[config.mk]
export PLATFORM = ihp-sg13g2
export DESIGN_NAME = waveform_seq_driver
export DESIGN_NICKNAME = d
export VERILOG_FILES = /design/src/rtl/waveform_pkg.sv /design/src/rtl/waveform_piso.sv /design/src/rtl/waveform_seq_driver.sv
export SDC_FILE = /design/constraint.sdc
export NUM_CORES = 1
export LEC_CHECK = 0
export BUFFER_PORTS_ARGS = -buffer_cell sg13g2_buf_1
export CAP_MARGIN = 15
export CORE_MARGIN = 25
export CORE_UTILIZATION = 40
export CTS_CLUSTER_SIZE = 5
export DETAILED_ROUTE_END_ITERATION = 12
export GPL_ROUTABILITY_DRIVEN = 0
export SYNTH_ARGS = -nofsm -noshare
export SYNTH_HDL_FRONTEND = slang
export SYNTH_HIERARCHICAL = 1
export SYNTH_SLANG_ARGS = --single-unit
[constraint.sdc]
create_clock -name clk -period 1.3 [get_ports clk]
set_input_delay 0.26 -clock clk [delete_from_list [all_inputs] [get_ports clk]]
set_output_delay 0.26 -clock clk [all_outputs]
set_load 0.1 [all_outputs]
[src/rtl/waveform_pkg.sv]
// rtl/waveform_pkg.sv - shared state encoding and default width for the waveform sequence driver
package waveform_pkg;

    localparam int DEFAULT_WIDTH = 4;

    typedef enum logic [1:0] {
        IDLE,
        SHIFT,
        COUNT,
        DONE
    } state_t;

endpackage

[src/rtl/waveform_piso.sv]
// rtl/waveform_piso.sv - parallel-load, shift-left register with zero fill and registered MSB
module waveform_piso #(
    parameter int WIDTH = 4
) (
    input  logic             clk,
    input  logic             reset,
    input  logic             load,
    input  logic             shift_en,
    input  logic [WIDTH-1:0] load_value,
    output logic             msb
);

    logic [WIDTH-1:0] shreg_q, shreg_d;

    always_comb begin
        shreg_d = shreg_q;
        if (load) begin
            shreg_d = load_value;
        end else if (shift_en) begin
            shreg_d = {shreg_q[WIDTH-2:0], 1'b0};
        end
    end

    always_ff @(posedge clk) begin
        if (reset) begin
            shreg_q <= '0;
        end else begin
            shreg_q <= shreg_d;
        end
    end

    // After WIDTH shifts the register is all zero, so msb is 0 outside SHIFT
    assign msb = shreg_q[WIDTH-1];

endmodule

[src/rtl/waveform_seq_driver.sv]
// rtl/waveform_seq_driver.sv - accepts a value and drives shift_ena/data, count_ena and a done pulse
module waveform_seq_driver
    import waveform_pkg::*;
#(
    parameter int WIDTH = DEFAULT_WIDTH,
    parameter int CW    = $clog2(WIDTH + 1)
) (
    input  logic             clk,
    input  logic             reset,
    input  logic             start_valid,
    output logic             start_ready,
    input  logic [WIDTH-1:0] start_value,
    output logic             shift_ena,
    output logic             data,
    output logic             count_ena,
    output logic             busy,
    output logic             done
);

    localparam logic [CW-1:0]    LAST_IDX = CW'(WIDTH - 1);
    localparam logic [CW-1:0]    MAX_IDX  = CW'(WIDTH);
    localparam logic [CW-1:0]    IDX_ONE  = CW'(1);
    localparam logic [WIDTH-1:0] CNT_ONE  = WIDTH'(1);

    state_t           state_q, state_d;
    logic [CW-1:0]    idx_q, idx_d;
    logic [WIDTH-1:0] cnt_q, cnt_d;
    logic             shift_ena_q, shift_ena_d;
    logic             count_ena_q, count_ena_d;
    logic             busy_q, busy_d;
    logic             done_q, done_d;
    logic             load;
    logic             shifting;

    assign start_ready = (state_q == IDLE);
    assign load        = start_valid && start_ready;
    assign shifting    = (state_q == SHIFT);

    always_comb begin
        state_d = state_q;
        idx_d   = idx_q;
        cnt_d   = cnt_q;
        case (state_q)
            IDLE: begin
                if (load) begin
                    state_d = SHIFT;
                    idx_d   = '0;
                    cnt_d   = start_value;
                end
            end
            SHIFT: begin
                idx_d = (idx_q == MAX_IDX) ? idx_q : idx_q + IDX_ONE;
                if (idx_q == LAST_IDX) begin
                    state_d = (cnt_q != '0) ? COUNT : DONE;
                end
            end
            COUNT: begin
                cnt_d = cnt_q - CNT_ONE;
                if (cnt_q == CNT_ONE) begin
                    state_d = DONE;
                end
            end
            DONE: begin
                state_d = IDLE;
            end
            default: begin
                state_d = IDLE;
            end
        endcase

        // Outputs are decoded from the next state so they line up with it
        shift_ena_d = (state_d == SHIFT);
        count_ena_d = (state_d == COUNT);
        busy_d      = (state_d != IDLE);
        done_d      = (state_d == DONE);
    end

    always_ff @(posedge clk) begin
        if (reset) begin
            state_q     <= IDLE;
            idx_q       <= '0;
            cnt_q       <= '0;
            shift_ena_q <= 1'b0;
            count_ena_q <= 1'b0;
            busy_q      <= 1'b0;
            done_q      <= 1'b0;
        end else begin
            state_q     <= state_d;
            idx_q       <= idx_d;
            cnt_q       <= cnt_d;
            shift_ena_q <= shift_ena_d;
            count_ena_q <= count_ena_d;
            busy_q      <= busy_d;
            done_q      <= done_d;
        end
    end

    waveform_piso #(
        .WIDTH(WIDTH)
    ) u_piso (
        .clk       (clk),
        .reset     (reset),
        .load      (load),
        .shift_en  (shifting),
        .load_value(start_value),
        .msb       (data)
    );

    assign shift_ena = shift_ena_q;
    assign count_ena = count_ena_q;
    assign busy      = busy_q;
    assign done      = done_q;

endmodule

Yosys cells after proc, flatten, opt, wreduce, memory -nomap -nowiden
Cells that the tools add are included.

cells by class
  add/subtract/negate cells = 2
  equality and inequality tests = 11
  muxes and demuxes = 12
  reductions and logical operators = 9

operator list
  kind                                                 count
  two-way mux 4 bit                                    3
  equality test 2 bit, second input constant           4
  case mux 2 bit (4 select lines)                      1
  case mux 4 bit (2 select lines)                      1
  nonzero test 2 bit                                   4
  two-way mux 2 bit                                    3
  two-way mux 3 bit                                    2
  case mux 3 bit (2 select lines)                      1
  equality test 2 x 1 -> 1 bit, second input constant  2
  equality test 4 x 1 -> 1 bit, second input constant  1
  nonzero test 4 bit                                   1
  subtractor 4 x 1 -> 4 bit, second input constant     1
  adder 3 x 1 -> 3 bit, second input constant          1
  equality test 3 x 2 -> 1 bit, second input constant  1
  equality test 3 bit, second input constant           1
  AND reduction 3 bit                                  1
  logical NOT 2 bit                                    1
  != test 2 x 1 -> 1 bit, second input constant        1
  != test 2 bit, second input constant                 1
  AND reduction 2 bit                                  1
  logical AND 1 bit                                    1
  two-way mux 1 bit                                    1

word-level totals
  flip-flop bits (word level) = 17
  input port bits = 7
  output and inout bits = 6
  word-level logic and storage cells = 42

Depth between registers and ports, before layout
Gate-level depths: netlist (run 1).

  depth in word-level cells = 5
  gate-level depth with buffers = 6
  depth with buffers taken out = 5

Modules after synthesis
The synthesis (run 1) kept the hierarchy.

modules (own cells, without submodules)
  module               instances  cells an instance  area each (um2)  seq. area each (um2)
  waveform_seq_driver  1          80                 1,262.7          636.9
  waveform_piso        1          21                 366.5            196.0

Worst setup path before layout (run 1)
Ideal clock, no wire load.

  kind = reg-to-reg
  start point = reg state_q[1]
  end point = reg cnt_q[2]
  library setup time = 0.119 ns
  data arrival time = 1.405 ns
  required time = 1.181 ns
  slack = -0.225 ns
  stages on the path, launching flop included = 6
  buffers on the path = 1
  period minus slack after synthesis = 1.525 ns
  cells stage by stage = dfrbpq_1 > buf_8 > nor2_1 > and2_1 > nor4_1 > or2_1

between the ends
  word-level cells in the longest chain between the ends = 4
  elaborated cells on any way between the ends = 7
  classes of those cells = 2 x eq/ne; 1 x mux; 4 x reduce/logical

RTL lines
  element                           line                       RTL
  from (decl)                       waveform_seq_driver.sv:25  state_t state_q, state_d;
  from (signal assigned)            waveform_seq_driver.sv:88  state_q <= state_d;
  logical NOT 2 bit                 waveform_seq_driver.sv:35  assign start_ready = (state_q == IDLE);
  named net start_ready             waveform_seq_driver.sv:11  output logic start_ready,
  logical AND 1 bit                 waveform_seq_driver.sv:36  assign load = start_valid && start_ready;
  named net load                    waveform_seq_driver.sv:32  logic load;
  != test 2 x 1 -> 1 bit (no line)  -
  AND reduction 2 bit (no line)     -
  to (signal assigned)              waveform_seq_driver.sv:90  cnt_q <= cnt_d;
  to (decl)                         waveform_seq_driver.sv:27  logic [WIDTH-1:0] cnt_q, cnt_d;

The timed path passes the listed nets, and every way through them passes these cells.
A chain may end at the register's enable or synchronous reset.

Worst setup path in the final report (run 1)
  start point = reg state_q[0]
  end point = out start_ready

between the ends
  word-level cells in the longest chain between the ends = 1

RTL lines
  element            line
  logical NOT 2 bit  waveform_seq_driver.sv:35
  to (decl)          waveform_seq_driver.sv:11

Every way passes these cells.

==> metrics.yaml, run 1 <==
outcome: "complete, no violations"
clock_latency_ns: 0.18
synth.distinct_cells: 23
fin_util: 0.4938
final_layout_size_suffix_gt1_frac: 0.06475
tightest_slew_ns: 0.4213
rsz0062_at_grt: "false"
p_leak_nw: 124.6
dp.final_hpwl_mm: 2.132
path_max_fanout: 6
chipWidth_um: 113.8
cts_sinks: 17
cts_tree: "built"
worstRegToRegCells: 6
num_tap_cells: 0
drt-total-wl_mm: 2.701
cts_hold_buf: 0
final_cells: 139
port_buffers: 12
endpoint_kind: "primary output"
wl_per_cell_um: 19.43
p_per_area_nw_per_um2: 580.1
cp_slowest_stage_delay_ns: 0.24
p_seq_frac: 0.688
first_pass_iters: 4
fp-row-count: 16
grt_pass1_wl_mm: 4.435
r2r_slack_ns: 0.24
max_freq_ghz: 0.8797
drv_slew: 0
avgSynthCellArea_um2: 16.13
ant_nets: 0
whs_ns: 0.2688
core_area_um2: 3832
fin_setup_tns_ns: 0
cts_root_buf: "buf_2"
holdCritPathClass: "input pin to register"
finalNetCount: 145
syn_area_um2: 1629
combPwrFrac: 0.132
skew_ns: 0.003414
cap_violations: 0
die_h_um: 113.8
synth_comb_area_leader: "simple AND/OR/NAND/NOR gates"
clkTransAtPathRegs_ns: 0.06
dieArea_um2: 12960
fin_crit_sh: 0.8744
sw_frac_of_total: 0.2039
cts_inserted_buffers: 5
period_needed_ns: 1.137
synth_xor_xnor_area_share: 0
via_per_inst: 5.324
max-slew-margin-rel: 0.8320
cp_slowest_cell: "buf_2"
worstSetupStartpointType: "register"
cts_resized: 0
synth-compound-area-share: 0.1413
dp_cells: 131
critPathKind: "register to primary output"
cts.path.max_buffers: 2
netlist_instances: 101
wl_metal2_mm: 1.561
vias: 740
diodes: 0
postCtsSetupBuffers: 0
drc: 0
crit_start: "state_q[0]"
drt_iter0_markers: 61
drv_fanout: 0
fill_cells: 237
vdd_drop_max_mv: 2.596
path_cells: "buf_1 -> nor2_2 -> buf_2"
hold_viol_final: 0
mostFrequentLayoutCells: "dfrbpq_1 (17), tiehi (17), nor2_1 (16), buf_1 (16), inv_1 (11)"
grt_overflow: 0
htree_levels: 2
synthMuxAreaShare: 0.05569
antenna_found_initial: 0
ys_ff_latch: 17
pwr-share-clk: 0.181
yosys_warnings: 4
first_global_vias: 739
wl_metal3_mm: 1.033
cp.arrival_ns: 0.88
synthSimpleGateAreaFrac: 0.2283
metal4_wirelength_um: 106
track_usage: 0.03252
netSwitchingPower_uw: 223.9
start_util: 0.4252
total_power_mw: 1.098
synth_seq_area_share: 0.5112
required_ns: 1.04
r2r-end: "cnt_q[1]"
rr_startpoint: "state_q[0]"
syn2layout_area_growth_pct: 16.15
crit_end: "start_ready"
setup_viol: 0
grt_max_degree: 9
internal_power_uw: 873.8
ios: 13
==> state kept, by name (all words and copies together) (netlist names) <==
signal and flops:
u_piso/shreg_q 4, state_q 2, busy 1, cnt_q 4
shift_ena 1, count_ena 1, done 1, idx_q 3
==> through the flow <==
stage          setup slack (ns)  cell area (um2)
2_1_floorplan            0.1326             1742
3_3_place_gp             0.2953             1831
3_5_place_dp             0.2835             1831
4_1_cts                  0.1540             1892
5_1_grt                 0.09054             1892
6_report                 0.1632             1892
==> metal layers <==
metal | vias to the layer above | track usage | share of wire
Metal5 | - | 0 | 0
Metal4 | 0 | 0 | 0.039
Metal3 | 18 | 0.04479 | 0.38
Metal2 | 310 | 0.09087 | 0.58
Metal1 | 412 | - | -
==> Yosys cell counts <==
library cell / count / area share
dfrbpq_1: 17 / 0.51
nor2_1: 17 / 0.076
a21oi_1: 10 / 0.056
inv_1: 8 / 0.027
o21ai_1: 8 / 0.045
nand2b_1: 6 / 0.033
nor2b_1: 6 / 0.033
a22oi_1: 5 / 0.033
mux2_1: 5 / 0.056
nor3_1: 3 / 0.017
nor4_1: 3 / 0.020
tiehi: 2 / 0.0089
a21o_1: 1 / 0.0078
and2_1: 1 / 0.0056
buf_1: 1 / 0.0045
buf_4: 1 / 0.0089
buf_8: 1 / 0.014
nand2_1: 1 / 0.0045
nand2b_2: 1 / 0.0089
nand3b_1: 1 / 0.0078
or2_1: 1 / 0.0056
or3_1: 1 / 0.0078
or4_1: 1 / 0.0089
==> worst min path at each step <==
| stage | startpoint | endpoint | depth (start not counted) |
|---|---|---|---|
| finish | start_value[1] | cnt_q[1] | 3 |
| detailed placement | state_q[0] | idx_q[1] | 2 |
| CTS | start_value[1] | cnt_q[1] | 3 |
| global route | start_value[1] | cnt_q[1] | 3 |
| global placement | state_q[0] | idx_q[1] | 2 |
| floorplan | reset | u_piso/shreg_q[0] | 1 |
==> critical path: cells and delay by family (launching register included) <==
kind,cells,cell delay [ns]
and+or+nand+nor,1,0.09
buffers and inverters,2,0.38
DFF,1,0.22
==> power groups by stage <==
| stage | Combinational [mW] | Sequential [mW] | Clock [mW] |
|---|---|---|---|
| 2_1_floorplan | 0.0885 | 0.787 | 0 |
| 3_3_place_gp | 0.141 | 0.765 | 0 |
| 3_5_place_dp | 0.143 | 0.766 | 0 |
| 4_1_cts | 0.144 | 0.754 | 0.208 |
| 5_1_grt | 0.158 | 0.756 | 0.232 |
| 6_report | 0.144 | 0.755 | 0.198 |
==> logic make-up (layout without fill, tap and decap cells) <==
kind of cell           after synthesis  in the layout
AOI/OAI and AO/OA                   24             24
buffers and inverters               11             34
DFF                                 17             17
muxes                                5              5
other                                2             17
and+or+nand+nor                     42             42
==> final cells by class <==
class / count / area [um2] / share of cell area
timing repair buffer: 18 / 134.3 / 0.07095
inverter: 8 / 43.55 / 0.02301
clock buffer: 5 / 45.36 / 0.02397
sequential: 17 / 832.8 / 0.4401
multi-input combinational: 71 / 696.7 / 0.3682
clock inverter: 3 / 16.33 / 0.008629
tie: 17 / 123.4 / 0.06520
No activity file was read; power rests on OpenSTA's default activity.
==> run 2: changes to the inputs <==
--- a/config.mk
+++ b/config.mk
@@ -7,7 +7,7 @@
 export LEC_CHECK = 0
 export BUFFER_PORTS_ARGS = -buffer_cell sg13g2_buf_1
 export CAP_MARGIN = 15
-export CORE_MARGIN = 25
+export CORE_MARGIN = 17
 export CORE_UTILIZATION = 40
 export CTS_CLUSTER_SIZE = 5
 export DETAILED_ROUTE_END_ITERATION = 12
==> run 2 against run 1 <==
Compared with the run above: power is 0.12% lower; critical endpoint unchanged; clock skew up 0.0023 ns; global-route usage is 0.86 points higher; flip-flop and latch count unchanged; die area decreased by 26%; largest power group unchanged; via count down 1.9%; critical path depth is 1 lower.
==> metrics.yaml, run 2 (synthesis results as in run 1) <==
outcome: "complete, no violations"  # unchanged
netSwitchingPower_uw: 223.5  # was 223.9 uW
metal4_wirelength_um: 16  # was 106 um
placed_area_um2: 1823  # was 1831 um2
rsz0062_at_grt: "false"  # unchanged
dieArea_um2: 9569  # was 12960 um2
clkTransAtPathRegs_ns: 0.06  # about the same
chipWidth_um: 97.82  # was 113.8 um
fin_setup_tns_ns: 0  # unchanged
core_area_um2: 3832  # unchanged
wl_metal3_mm: 1.050  # was 1.033 mm
whs_ns: 0.2860  # was 0.2688 ns
mostFrequentLayoutCells: "dfrbpq_1 (17), tiehi (17), nor2_1 (16), buf_1 (15), inv_1 (11)"  # was dfrbpq_1 (17), tiehi (17), nor2_1 (16), buf_1 (16), inv_1 (11)
vdd_drop_max_mv: 3.222  # was 2.596 mV
postCtsSetupBuffers: 0  # unchanged
fin_crit_sh: 0.7975  # was 0.8744
grt_max_degree: 9  # unchanged
p_per_area_nw_per_um2: 581.7  # was 580.1 nW/um2
ant_nets: 0  # unchanged
drc: 0  # unchanged
cts_inserted_buffers: 5  # unchanged
p_seq_frac: 0.690  # was 0.688
drv_fanout: 0  # unchanged
track_usage: 0.04109  # was 0.03252
endpoint_kind: "primary output"  # unchanged
required_ns: 1.04  # about the same
critPathKind: "register to primary output"  # unchanged
drv_slew: 0  # unchanged
cp.arrival_ns: 0.78  # was 0.88 ns
internal_power_uw: 872.9  # was 873.8 uW
first_global_vias: 733  # was 739
tightest_slew_ns: 0.4184  # was 0.4213 ns
fill_cells: 230  # was 237
worstSetupStartpointType: "register"  # unchanged
skew_ns: 0.005755  # was 0.003414 ns
path_max_fanout: 6  # unchanged
fin_area_um2: 1885  # was 1892 um2
antenna_found_initial: 0  # unchanged
num_tap_cells: 0  # unchanged
p_leak_nw: 128.1  # was 124.6 nW
cp_slowest_cell: "dfrbpq_1"  # was buf_2
cts_hold_buf: 0  # unchanged
vias: 726  # was 740
grt_pass1_wl_mm: 4.075  # was 4.435 mm
pwr-share-clk: 0.183  # was 0.181
path_cells: "nor2_2 -> buf_2"  # was buf_1 -> nor2_2 -> buf_2
dp.final_hpwl_mm: 1.952  # was 2.132 mm
hold_viol_final: 0  # unchanged
period_needed_ns: 1.037  # was 1.137 ns
cts_root_buf: "buf_2"  # unchanged
syn2layout_area_growth_pct: 15.70  # was 16.15%
start_util: 0.4252  # unchanged
via_per_inst: 5.261  # was 5.324
setup_viol: 0  # unchanged
cap_violations: 0  # unchanged
fp-row-count: 16  # unchanged
htree_levels: 2  # unchanged
cts_resized: 0  # unchanged
max_freq_ghz: 0.9646  # was 0.8797 GHz
max-slew-margin-rel: 0.8331  # was 0.8320
grt_overflow: 0  # unchanged
wl_metal2_mm: 1.443  # was 1.561 mm
drt-total-wl_mm: 2.510  # was 2.701 mm
top_layer: "Metal4"  # unchanged
cp_slowest_stage_delay_ns: 0.25  # was 0.24 ns
ios: 13  # unchanged
first_pass_iters: 4  # unchanged
diodes: 0  # unchanged
min_from: "start_value[1]"  # unchanged
combPwrFrac: 0.128  # was 0.132
hold_path_end: "cnt_q[1]"  # unchanged
worstRegToRegCells: 5  # was 6
reg_top3: "cnt_q x4, u_piso/shreg_q x4, idx_q x3"  # unchanged
fin_util: 0.4920  # was 0.4938
die_h_um: 97.82  # was 113.8 um
rr_startpoint: "state_q[0]"  # unchanged
r2r_slack_ns: 0.32  # was 0.24 ns
cts_tree: "built"  # unchanged
r2r-end: "u_piso/shreg_q[1]"  # was cnt_q[1]
final_layout_size_suffix_gt1_frac: 0.06522  # was 0.06475
sw_frac_of_total: 0.2038  # was 0.2039
port_buffers: 12  # unchanged
finalNetCount: 144  # was 145
worstHoldPathCells: 3  # unchanged
cts.path.max_buffers: 2  # unchanged
cts_sinks: 17  # unchanged
wl_per_cell_um: 18.19  # was 19.43 um
clock_latency_ns: 0.18  # about the same
drt_iter0_markers: 53  # was 61
holdCritPathClass: "input pin to register"  # unchanged
-- run 2: worst max path at each step --
stage / startpoint / to / slack [ns] / cells past startpoint
floorplan: state_q[1] / cnt_q[2] / 0.13 / 5
global placement: state_q[1] / u_piso/shreg_q[1] / 0.34 / 5
detailed placement: start_valid / u_piso/shreg_q[1] / 0.33 / 6
CTS: state_q[1] / start_ready / 0.25 / 2
global route: state_q[1] / start_ready / 0.20 / 2
finish: state_q[1] / start_ready / 0.26 / 2
-- run 2: cell type report --
cell class | count | area [um2] | share of cell area
sequential | 17 | 832.8 | 0.4418
multi-input combinational | 71 | 696.7 | 0.3696
timing repair buffer | 17 | 127.0 | 0.06737
tie | 17 | 123.4 | 0.06545
clock buffer | 5 | 45.36 | 0.02406
inverter | 8 | 43.55 | 0.02310
clock inverter | 3 | 16.33 | 0.008662
-- run 2: worst max-delay path, delay by kind of cell, from the launching register on --
kind | cells | cell delay (ns)
buffers and inverters | 1 | 0.24
DFF | 1 | 0.25
and+or+nand+nor | 1 | 0.11
-- run 2: stage by stage --
| step | setup slack (ns) | power [mW] | cells |
|---|---|---|---|
| 2_1_floorplan | 0.1326 | 0.8757 | 116 |
| 3_3_place_gp | 0.3387 | 0.9047 | 130 |
| 3_5_place_dp | 0.3286 | 0.9065 | 130 |
| 4_1_cts | 0.2469 | 1.104 | 138 |
| 5_1_grt | 0.1963 | 1.143 | 138 |
| 6_report | 0.2633 | 1.097 | 138 |
-- run 2: layer usage --
| layer | vias up | GRT usage |
|---|---|---|
| Metal5 | - | 0 |
| Metal4 | 0 | 0 |
| Metal3 | 7 | 0.06218 |
| Metal2 | 310 | 0.1080 |
| Metal1 | 409 | - |
-- run 2: power groups by stage --
stage	sequential [mW]	combinational [mW]	clock, mW
after floorplan	0.787	0.0885	0
after detailed placement	0.767	0.140	0
after global placement	0.766	0.139	0
after CTS	0.755	0.140	0.208
final	0.756	0.140	0.200
after global routing	0.758	0.154	0.231
==> run 3: changes to the inputs <==
==> constraint.sdc (replaced) <==
create_clock -name clk -period 0.91 [get_ports clk]
set_input_delay 0.182 -clock clk [delete_from_list [all_inputs] [get_ports clk]]
set_output_delay 0.182 -clock clk [all_outputs]
set_load 0.1 [all_outputs]
==> run 3 against run 2 <==
Compared with the run above: the run now ends with setup timing unresolved; final cell count increased by 14%; wire length increased by 17%; combinational power increased by 97%; core utilization increased by 8.4 points; critical endpoint is now count_ena; via count increased by 12%; clock-buffer cell count unchanged.
==> metrics.yaml, run 3 (synthesis results as in run 1) <==
outcome: "finished with violations"  # was complete, no violations
violations: "setup timing"
first_pass_iters: 4  # unchanged
ant_nets: 0  # unchanged
period_needed_ns: 0.9346
whs_ns: 0.1962  # was 0.2860 ns
p_seq_frac: 0.659  # was 0.690
worstRegToRegCells: 5  # unchanged
via_per_inst: 5.178  # was 5.261
num_tap_cells: 0  # unchanged
cp.arrival_ns: 1.00  # was 0.78 ns
clkTransAtPathRegs_ns: 0.05  # was 0.06 ns
dp.final_hpwl_mm: 2.126  # was 1.952 mm
crit_cells: 5  # was 2
cap_violations: 0  # unchanged
path_cells: "buf_2 -> nand2b_2 -> mux2_1 -> or4_1 -> nor2b_1"  # was nor2_2 -> buf_2
core_area_um2: 3832  # unchanged
rr_startpoint: "state_q[0]"  # unchanged
vdd_drop_max_mv: 2.455  # was 3.222 mV
worstSetupStartpointType: "register"  # unchanged
drc: 0  # unchanged
combPwrFrac: 0.169  # was 0.128
internal_power_mw: 1.301  # was 872.9 uW
final_layout_size_suffix_gt1_frac: 0.2102  # was 0.06522
pre_cts_slack_ns: 0.02397  # was 0.3286 ns
cp_top_family: "simple AND/OR/NAND/NOR gates"  # was flip-flops
skew_ns: 0.006385  # was 0.005755 ns
cts_sinks: 17  # unchanged
grt_overflow: 0  # unchanged
grt_max_degree: 9  # unchanged
finalNetCount: 163  # was 144
required_ns: 0.98  # was 1.04 ns
syn2layout_area_growth_pct: 35.52  # was 15.70%
htree_levels: 2  # unchanged
cts_inserted_buffers: 5  # unchanged
path_max_fanout: 4  # was 6
cts.path.max_buffers: 2  # unchanged
cts_root_buf: "buf_2"  # unchanged
crit_start: "state_q[0]"  # was state_q[1]
pwr-share-clk: 0.172  # was 0.183
netSwitchingPower_uw: 334.9  # was 223.5 uW
fin_crit_sh: 1.027
fill_cells: 222  # was 230
hold_viol_final: 0  # unchanged
multi_input_area_um2: 742.1  # was 696.7 um2
drt_iter0_markers: 64  # was 53
placed_area_um2: 1932  # was 1823 um2
sw_frac_of_total: 0.2047  # was 0.2038
chipWidth_um: 97.82  # unchanged
grt_pass1_wl_mm: 4.910  # was 4.075 mm
fin_area_um2: 2208  # was 1885 um2
worstHoldPathCells: 3  # unchanged
first_global_vias: 840  # was 733
holdCritPathClass: "input pin to register"  # unchanged
total_power_mw: 1.636  # was 1.097 mW
min_from: "start_value[1]"  # unchanged
critPathKind: "register to register"  # was register to primary output
p_leak_nw: 111.8  # was 128.1 nW
cp_slowest_stage_delay_ns: 0.21  # was 0.25 ns
drv_slew: 0  # unchanged
fp-row-count: 16  # unchanged
start_util: 0.4252  # unchanged
wl_per_cell_um: 18.71  # was 18.19 um
cts_tree: "built"  # unchanged
max-slew-margin-rel: 0.9142  # was 0.8331
fin_util: 0.5762  # was 0.4920
track_usage: 0.04837  # was 0.04109
max_freq_ghz: 1.070
reg_top3: "cnt_q x4, u_piso/shreg_q x4, idx_q x3"  # unchanged
dieArea_um2: 9569  # unchanged
ff_latch_area_um2: 836.4  # was 832.8 um2
drv_fanout: 0  # unchanged
mostFrequentLayoutCells: "buf_1 (21), tiehi (17), nor2_1 (16), dfrbpq_1 (15), buf_2 (13)"  # was dfrbpq_1 (17), tiehi (17), nor2_1 (16), buf_1 (15), inv_1 (11)
setup_viol: 4  # was 0
rsz0062_at_grt: "true"  # was false
tightest_slew_ns: 0.2152  # was 0.4184 ns
critical_path_buf_inv_count: 1  # unchanged
port_buffers: 12  # unchanged
diodes: 0  # unchanged
die_h_um: 97.82  # unchanged
drt-total-wl_mm: 2.937  # was 2.510 mm
vias: 813  # was 726
antenna_found_initial: 0  # unchanged
final_common_cell: "buf_1"
endpoint_kind: "register"  # was primary output
p_per_area_nw_per_um2: 740.7  # was 581.7 nW/um2
timing.final.ws_setup_ns: -0.02462  # was 0.2633 ns
ios: 13  # unchanged
cp_slowest_cell: "dfrbpq_2"  # was dfrbpq_1
clock_latency_ns: 0.19  # was 0.18 ns
[run 3: per-layer routing]
metal,global-route usage,share of wire,wire length [um]
Metal5,0,0,0
Metal2,0.1268,0.55,1625
Metal4,0,0.050,148
Metal3,0.07346,0.40,1163
[run 3: power groups by stage]
stage / clock, mW / combinational (mW) / sequential [mW]
after floorplan: 0 / 0.128 / 1.12
after global placement: 0 / 0.226 / 1.09
after detailed placement: 0 / 0.228 / 1.09
after CTS: 0.298 / 0.247 / 1.08
after global routing: 0.333 / 0.301 / 1.08
final: 0.282 / 0.276 / 1.08
[run 3: worst reg2reg max path: stages (launching register included)]
cell      delay [ns]
dfrbpq_2        0.21
buf_2           0.08
nand2b_2        0.11
mux2_1          0.13
or4_1           0.21
nor2b_1         0.09
[run 3: worst paths after layout]
path	endpoint	slack, ns
max	count_ena	-0.02
min	cnt_q[1]	0.20
max reg2reg	count_ena	-0.02
min reg2reg	idx_q[1]	0.37
[run 3: cell type report]
cell class                      instances  share of cell area
Multi-Input combinational cell         71              0.3361
Timing Repair Buffer                   36              0.1783
Inverter                                8             0.02301
Sequential cell                        17              0.3788
Tie cell                               17             0.05588
Clock inverter                          3            0.007395
Clock buffer                            5             0.02054
[run 3: repair_timing]
action | 4_1_cts | 5_1_grt
hold buffers | 0 | 0
endpoints found under the hold margin | 0 | 0
setup buffers | 3 | 6
resized for setup | 8 | 15
endpoints found under the setup margin | 4 | 17
pin swaps | 1 | 5
[run 3: metrics by stage]
stage / setup TNS, ns / instances
after CTS: -0.01822 / 151
after detailed placement: 0 / 140
after global placement: 0 / 140
after global routing: -0.6406 / 157
final: -0.04267 / 157
after floorplan: -1.351 / 116
